--- src/rtl/spi_peripheral.sv ---
// SPI mode-0 target endpoint. SCLK, CS_N and MOSI are oversampled in the
// i_clk domain. Frames are shifted MSB-first. MISO is fed from a one-entry
// TX holding buffer, and each completed RX word is presented with a
// single-cycle valid pulse.
//
// TX handshake: a word is accepted on any i_clk edge where i_tx_valid and
// o_tx_ready are both 1. o_tx_ready drops while the buffer holds a word and
// rises again the cycle after that word is loaded into the shift register.
// A strobe seen while o_tx_ready is 0 is dropped. The RX side has no
// backpressure: o_rx_valid pulses once per word, and an unread word is
// overwritten by the next one.
module spi_peripheral #(
    parameter int WIDTH       = 8,
    parameter int SYNC_STAGES = 2
) (
    input  logic             i_clk,
    input  logic             i_rst_n,
    input  logic             i_sclk,
    input  logic             i_cs_n,
    input  logic             i_mosi,
    output logic             o_miso,
    output logic             o_miso_oe,
    input  logic [WIDTH-1:0] i_tx_data,
    input  logic             i_tx_valid,
    output logic             o_tx_ready,
    output logic [WIDTH-1:0] o_rx_data,
    output logic             o_rx_valid,
    output logic             o_tx_underrun,
    output logic             o_busy
);

    localparam int CW = $clog2(WIDTH + 1);

    // o_busy is the externally visible copy of this state.
    typedef enum logic {
        ST_IDLE   = 1'b0,
        ST_ACTIVE = 1'b1
    } state_t;

    logic [SYNC_STAGES-1:0] sclk_sync_q, cs_sync_q, mosi_sync_q;
    logic                   sclk_dly_q, cs_dly_q;
    logic                   sclk_s, cs_s, mosi_s;
    logic                   sclk_rise, sclk_fall, cs_rise, cs_fall;

    state_t             state_q, state_d;
    logic [CW-1:0]      bit_cnt_q, bit_cnt_d;
    logic [WIDTH-1:0]   tx_sr_q, tx_sr_d;
    logic [WIDTH-2:0]   rx_sr_q, rx_sr_d;
    logic [WIDTH-1:0]   rx_data_q, rx_data_d;
    logic               rx_valid_q, rx_valid_d;
    logic               underrun_q, underrun_d;
    logic               miso_q, miso_d;
    logic [WIDTH-1:0]   buf_q, buf_d;
    logic               buf_full_q, buf_full_d;
    logic               tx_write, load;
    logic [WIDTH-1:0]   rx_word;

    // Synchronizer chains plus one extra delayed copy used for edge detection.
    // CS_N idles high so that a reset never produces a false select.
    always_ff @(posedge i_clk or negedge i_rst_n) begin
        if (!i_rst_n) begin
            sclk_sync_q <= '0;
            cs_sync_q   <= '1;
            mosi_sync_q <= '0;
            sclk_dly_q  <= 1'b0;
            cs_dly_q    <= 1'b1;
        end else begin
            sclk_sync_q <= {sclk_sync_q[SYNC_STAGES-2:0], i_sclk};
            cs_sync_q   <= {cs_sync_q[SYNC_STAGES-2:0], i_cs_n};
            mosi_sync_q <= {mosi_sync_q[SYNC_STAGES-2:0], i_mosi};
            sclk_dly_q  <= sclk_sync_q[SYNC_STAGES-1];
            cs_dly_q    <= cs_sync_q[SYNC_STAGES-1];
        end
    end

    assign sclk_s    = sclk_sync_q[SYNC_STAGES-1];
    assign cs_s      = cs_sync_q[SYNC_STAGES-1];
    assign mosi_s    = mosi_sync_q[SYNC_STAGES-1];
    assign sclk_rise = sclk_s & ~sclk_dly_q;
    assign sclk_fall = ~sclk_s & sclk_dly_q;
    assign cs_rise   = cs_s & ~cs_dly_q;
    assign cs_fall   = ~cs_s & cs_dly_q;
    assign tx_write  = i_tx_valid & ~buf_full_q;
    assign rx_word   = {rx_sr_q, mosi_s};

    // Next-state logic for the frame FSM, the shift registers and the TX buffer.
    always_comb begin
        state_d    = state_q;
        bit_cnt_d  = bit_cnt_q;
        tx_sr_d    = tx_sr_q;
        rx_sr_d    = rx_sr_q;
        rx_data_d  = rx_data_q;
        rx_valid_d = 1'b0;
        underrun_d = 1'b0;
        miso_d     = miso_q;
        load       = 1'b0;
        case (state_q)
            ST_IDLE: begin
                miso_d = 1'b0;
                if (cs_fall) begin
                    state_d   = ST_ACTIVE;
                    bit_cnt_d = '0;
                    load      = 1'b1;
                end
            end
            ST_ACTIVE: begin
                if (sclk_rise) begin
                    rx_sr_d = rx_word[WIDTH-2:0];
                    if (bit_cnt_q == CW'(WIDTH - 1)) begin
                        rx_data_d  = rx_word;
                        rx_valid_d = 1'b1;
                        bit_cnt_d  = '0;
                    end else begin
                        bit_cnt_d = bit_cnt_q + 1'b1;
                    end
                end else if (sclk_fall && !cs_rise) begin
                    // A fall at count 0 is a frame boundary with CS still
                    // low, so the next word is reloaded for back-to-back frames.
                    if (bit_cnt_q != '0) begin
                        tx_sr_d = tx_sr_q << 1;
                        miso_d  = tx_sr_q[WIDTH-2];
                    end else begin
                        load = 1'b1;
                    end
                end
                // Deselect wins over any pending reload. A rise in the same
                // cycle has already been handled above.
                if (cs_rise) begin
                    state_d   = ST_IDLE;
                    bit_cnt_d = '0;
                    miso_d    = 1'b0;
                end
            end
            default: state_d = ST_IDLE;
        endcase

        if (load) begin
            if (buf_full_q) begin
                tx_sr_d = buf_q;
                miso_d  = buf_q[WIDTH-1];
            end else begin
                tx_sr_d    = '0;
                miso_d     = 1'b0;
                underrun_d = 1'b1;
            end
        end

        // A write can only be accepted while the buffer is empty, so it never
        // collides with a load that consumes the buffer.
        buf_d      = tx_write ? i_tx_data : buf_q;
        buf_full_d = tx_write ? 1'b1 : (load ? 1'b0 : buf_full_q);
    end

    // State and datapath registers.
    always_ff @(posedge i_clk or negedge i_rst_n) begin
        if (!i_rst_n) begin
            state_q    <= ST_IDLE;
            bit_cnt_q  <= '0;
            tx_sr_q    <= '0;
            rx_sr_q    <= '0;
            rx_data_q  <= '0;
            rx_valid_q <= 1'b0;
            underrun_q <= 1'b0;
            miso_q     <= 1'b0;
            buf_q      <= '0;
            buf_full_q <= 1'b0;
        end else begin
            state_q    <= state_d;
            bit_cnt_q  <= bit_cnt_d;
            tx_sr_q    <= tx_sr_d;
            rx_sr_q    <= rx_sr_d;
            rx_data_q  <= rx_data_d;
            rx_valid_q <= rx_valid_d;
            underrun_q <= underrun_d;
            miso_q     <= miso_d;
            buf_q      <= buf_d;
            buf_full_q <= buf_full_d;
        end
    end

    assign o_miso        = miso_q;
    assign o_miso_oe     = (state_q == ST_ACTIVE);
    assign o_busy        = (state_q == ST_ACTIVE);
    assign o_tx_ready    = ~buf_full_q;
    assign o_rx_data     = rx_data_q;
    assign o_rx_valid    = rx_valid_q;
    assign o_tx_underrun = underrun_q;

endmodule

--- config.mk ---
export PLATFORM = asap7
export DESIGN_NAME = spi_peripheral
export DESIGN_NICKNAME = d
export VERILOG_FILES = /design/src/rtl/spi_peripheral.sv
export SDC_FILE = /design/constraint.sdc
export NUM_CORES = 1
export LEC_CHECK = 0
export ABC_AREA = 1
export BUFFER_PORTS_ARGS = -buffer_cell BUFx2_ASAP7_75t_R
export CORE_MARGIN = 1
export CORE_UTILIZATION = 55
export CORNER = WC
export DETAILED_ROUTE_END_ITERATION = 6
export GPL_ROUTABILITY_DRIVEN = 0
export PLACE_DENSITY = 0.77
export SYNTH_ARGS = -nofsm -noshare
export SYNTH_HDL_FRONTEND = slang
export SYNTH_SLANG_ARGS = --single-unit
--- constraint.sdc ---
# times in ps, capacitances in fF
create_clock -name i_clk -period 770 [get_ports i_clk]
set_clock_uncertainty 15 [all_clocks]
set_input_delay 38.5 -clock i_clk [delete_from_list [all_inputs] [get_ports i_clk]]
set_output_delay 38.5 -clock i_clk [all_outputs]
set_load 5 [all_outputs]
== Word level (Yosys, flattened, before mapping) ==
Cells that the tools add are included.

* Flip-flop bits (word level): 47
* Logic and storage cells: 78

* $add $sub $neg: 1
* Equal/unequal tests: 7
* Mux-type cells: 32
* Bitwise gates (word level): 11
* Reduce and logical (&&, ||, !) cells: 12

{| class="wikitable"
|+ Operators by type and width
! cell !! count
|-
| $mux W7 || 6
|-
| $mux W1 || 18
|-
| $mux W4 || 4
|-
| $ne A4 B2 Y1 const B || 2
|-
| $pmux W4 S2 || 1
|-
| $reduce_bool A2 Y1 || 4
|-
| $not A1 Y1 || 6
|-
| $pmux W1 S2 || 3
|-
| $reduce_and A3 Y1 || 2
|-
| $and A1 B1 Y1 || 5
|-
| $add A4 B1 Y4 const B || 1
|-
| $eq A4 B3 Y1 const B || 1
|-
| $ne A4 B3 Y1 const B || 1
|-
| $reduce_and A2 Y1 || 2
|-
| $reduce_and A4 Y1 || 1
|-
| $reduce_bool A4 Y1 || 1
|-
| $ne A3 B3 Y1 const B || 1
|-
| $ne A2 B1 Y1 const B || 1
|-
| $ne A2 B2 Y1 const B || 1
|-
| $logic_and A1 B1 Y1 || 1
|-
| $logic_not A1 Y1 || 1
|}

== Logic depth before layout (Yosys ltp) ==
* Depth after elaboration: 9
* Mapped depth: 7
* Mapped depth without buffers: 6

== Least setup slack after synthesis ==
Ideal clock, no wire load.

* Path type: register to register
* From: register state_q (netlist: o_busy)
* To: register bit_cnt_q[3]
* Setup time: 37.2 ps
* Arrival: 349.2 ps
* Data required time: 717.8 ps
* Slack: 368.7 ps
* Cell stages (with the launch flop): 7
* Clock period less this slack: 401.3 ps
* Path through: DFFASRHQNx1 -> INVx3 -> OAI21x1 -> INVx2 -> AOI21x1 -> OA21x2 -> NOR2x1

* Cells in the longest elaborated chain, start to end: 3
* Elaborated cells on any way between the ends: 5

{| class="wikitable"
|+ Ends and longest elaborated chain
! item !! line !! RTL
|-
| start, declared || 45 || <nowiki>state_t state_q, state_d;</nowiki>
|-
| start signal, assigned || 168 || <nowiki>state_q <= state_d;</nowiki>
|-
| $not A1 Y1 || n/a ||
|-
| $ne A2 B2 Y1 (no source line) || n/a ||
|-
| $reduce_and A2 Y1 (no source line) || n/a ||
|-
| end signal, assigned || 169 || <nowiki>bit_cnt_q <= bit_cnt_d;</nowiki>
|-
| end, declared || 46 || <nowiki>logic [CW-1:0] bit_cnt_q, bit_cnt_d;</nowiki>
|}

Parallel ways exist; a longest one is shown, timed or not.
A chain may end at the register's enable or synchronous reset.

== Worst setup path after layout ==
* From: register state_q (netlist: o_busy)
* To: register tx_sr_q[2]

* Cells in the longest elaborated chain, start to end: 4
* Elaborated cells on any way between the ends: 8

{| class="wikitable"
|+ Ends and longest elaborated chain
! item !! line !! RTL
|-
| $not A1 Y1 || n/a ||
|-
| $pmux W1 S2 || 97 || <nowiki>case (state_q)</nowiki>
|-
| $ne A2 B1 Y1 (no source line) / $reduce_bool A2 Y1 (equally long branches) || n/a ||
|-
| $reduce_and A4 Y1 (no source line) || n/a ||
|-
| end signal, assigned || 170 || <nowiki>tx_sr_q <= tx_sr_d;</nowiki>
|-
| end, declared || 47 || <nowiki>logic [WIDTH-1:0] tx_sr_q, tx_sr_d;</nowiki>
|}

Parallel ways exist; a longest one is shown, timed or not.

==> results.ini <==
[floorplan]
io_pins=28
initial_utilization_pct=58.04
num_rows=27
die-area_sq_um=92.66
die_h_um=9.626
die_w_um=9.626
core_area_sq_um=55.11

[final_layout]
fill_cells=294
drive_gt1_share_pct=27.07
layout_common_cells=66 x BUFx2, 47 x DFFASRHQNx1, 47 x TIEHIx1, 36 x OAI21x1, 30 x NOR2x1
antenna-diode-count=0
finalNetCount=327
final_common_cell=BUFx2
area_growth_pct=25.70
instances_no_fill=368

[power_and_ir_drop]
cellLeakagePower_nw=356.6
p_sw_w=0.00006813
power.density_nw_per_um2=4310
switching_share_pct=39.31
p_int_w=0.0001048
peakVddDrop_uv=1141
p_comb_share_pct=35.3
pwr-share-clk_pct=16.6
power_frac_seq_pct=48.1

[hold_path]
hp-class=in2reg

[setup_path]
crit_type=reg2reg
reg2reg_slack_ps=326
path_cells=INVx3, OAI21x1, OAI21x1, INVx2, NAND2x1, OAI21x1
crit_buf_inv=2
cp.required_ps=834
path_common_cell=OAI21x1
start_kind=register
cp.arrival_ps=508
critPathSlowestCell=DFFASRHQNx1
path_delay_family=compound AO/OA/AOI/OAI gates
cp_max_fo=10
slowest_delay_ps=127
end_kind=register

[route]
viasPerCell=5.557
dr_wl_m4_um=48
dr_wl_m3_um=259
first_pass_iters=3
ant_nets=0
drt-m2-wl_um=175
remaining_drc_errors=0
drtIter0Drc=18
wire_per_inst_um=1.345
vias=2045
routed_wl_um=495

[place]
portBuffers=27
post-dp-hpwl_um=365.6
pre_cts_ws_ps=332.8
dp.cells=328

[timing]
fin_crit_ps=444.0
fmax_ghz=2.252
layout_setup_ws_ps=326.0
min_period_over_period_pct=57.66
hold_viol_final=0
final_max_slew_viol_count=0
fin_setup_tns_ps=0
relSlewSlack_pct=40.07
final-setup-viol-count=0
worstMarginPinSlew_ps=191.8
rsz0062_at_grt=false

[cts]
insertion_delay_ps=85
cts.clk_slew.worst_paths_ps=63
clockBufferDepth=2
cts_htree_levels=2
cts_tree=built
cts_num_sinks=47
ctsRootBufferMaster=BUFx2
numCtsBuffers=5

[global_routing]
grt_max_degree=23
track_usage_pct=7.661
grt-ovfl-total=0
grt_pass1_wl_um=892
grt_pass1_vias=2075

[status]
status=complete, no violations

[synthesis]
yosysWarnings=1
synth_seq_cells=47
yosysTopAreaCell=DFFASRHQNx1
yosysTopAreaCellShare_pct=55.70
avgSynthCellArea_sq_um=0.1553
synthCells=206
yosys-top-cells-area=DFFASRHQNx1 56%, OAI21x1 13%, NOR2x1 8.2%, AO21x1 4.6%, INVx1 4.0%
synth_area_sq_um=31.99
synthDistinctLibCells=21
yosysSeqAreaShare_pct=55.70

[flow_run]
drv_cap=0

## worst register-to-register path, stage by stage, from the launching register on
cell,delay [ps]
DFFASRHQNx1,127
INVx3,41
OAI21x1,54
OAI21x1,106
INVx2,47
NAND2x1,32
OAI21x1,20
## power by group through the flow
stage           logic, W  clock network, W  registers (W)
6_report       0.0000611         0.0000288      0.0000833
5_1_grt        0.0000649         0.0000309      0.0000845
4_1_cts        0.0000612         0.0000291      0.0000834
3_5_place_dp   0.0000590                 0      0.0000849
3_3_place_gp   0.0000579                 0      0.0000848
2_1_floorplan  0.0000528                 0      0.0000819
## worst paths after layout
path,startpoint,endpoint,cells after the start
max,o_busy,tx_sr_q[2],6
min,i_mosi,mosi_sync_q[0],4
max reg2reg,o_busy,tx_sr_q[2],6
min reg2reg,mosi_sync_q[0],mosi_sync_q[1],1
max in group asynchronous,i_rst_n,bit_cnt_q[3],5
min in group asynchronous,i_rst_n,cs_sync_q[0],5
## repair_timing
action                                 CTS  global route
setup buffers                            0             0
resized for setup                        0             0
endpoints found under the hold margin   36             2
hold buffers                            30             2
## cell type report
cell class | instances | area, sq um | share of cell area, %
clock inverter | 1 | 0.08748 | 0.2175
multi-input combinational | 119 | 12.15 | 30.20
clock buffer | 7 | 0.6415 | 1.595
tie | 47 | 2.056 | 5.112
tap | 54 | 1.575 | 3.916
sequential | 47 | 17.82 | 44.31
inverter | 33 | 1.516 | 3.771
timing repair buffer | 60 | 4.374 | 10.88
## synthesized netlist by cell type
cell and count:
OAI21x1 36, NAND2x2 2, INVx3 1, OR2x2 4, DFFASRHQNx1 47, NOR2x2 1, AO21x1 17, TIEHIx1 1
INVx2 3, AND2x2 2, INVx1 29, AND3x1 1, NAND3x1 3, OR3x1 2, OAI22x1 2, NOR2x1 30
OA21x2 4, AOI21x1 4, BUFx3 2, BUFx2 4, NAND2x1 11
## stage by stage
stage | power, W | hold WS [ps] | utilization, % | area, sq um
after floorplan | 0.0001347 | -19.34 | - | 34.00
after global placement | 0.0001427 | 30.33 | 67.41 | 37.15
after detailed placement | 0.0001438 | 30.62 | 67.41 | 37.15
after CTS | 0.0001737 | 4.788 | 72.70 | 40.07
after global routing | 0.0001803 | 2.770 | 72.96 | 40.21
final | 0.0001733 | 9.372 | 72.96 | 40.21
## kinds of logic after synthesis
group	after synthesis	share of synthesized area, %
compound gates	63	21.42
flops	47	55.70
buf+inv	39	6.199
other cells	1	0.1367
simple gates	56	16.55
## metal layers
metal	part of all wire (%)	vias up	global-route usage, %
M1	-	815	-
M5	2.6	0	2.129
M4	9.7	14	3.761
M6	0	0	0
M7	0	-	0
M2	35	1128	15.27
M3	52	88	16.32
## registers in the layout, indices dropped and copies added (netlist names), 2 cells and up
signal,flops
o_rx_data,8
bit_cnt_q,4
tx_sr_q,7
cs_sync_q,2
rx_sr_q,7
mosi_sync_q,2
buf_q,8
sclk_sync_q,2
(Power assumes the default switching activity.)
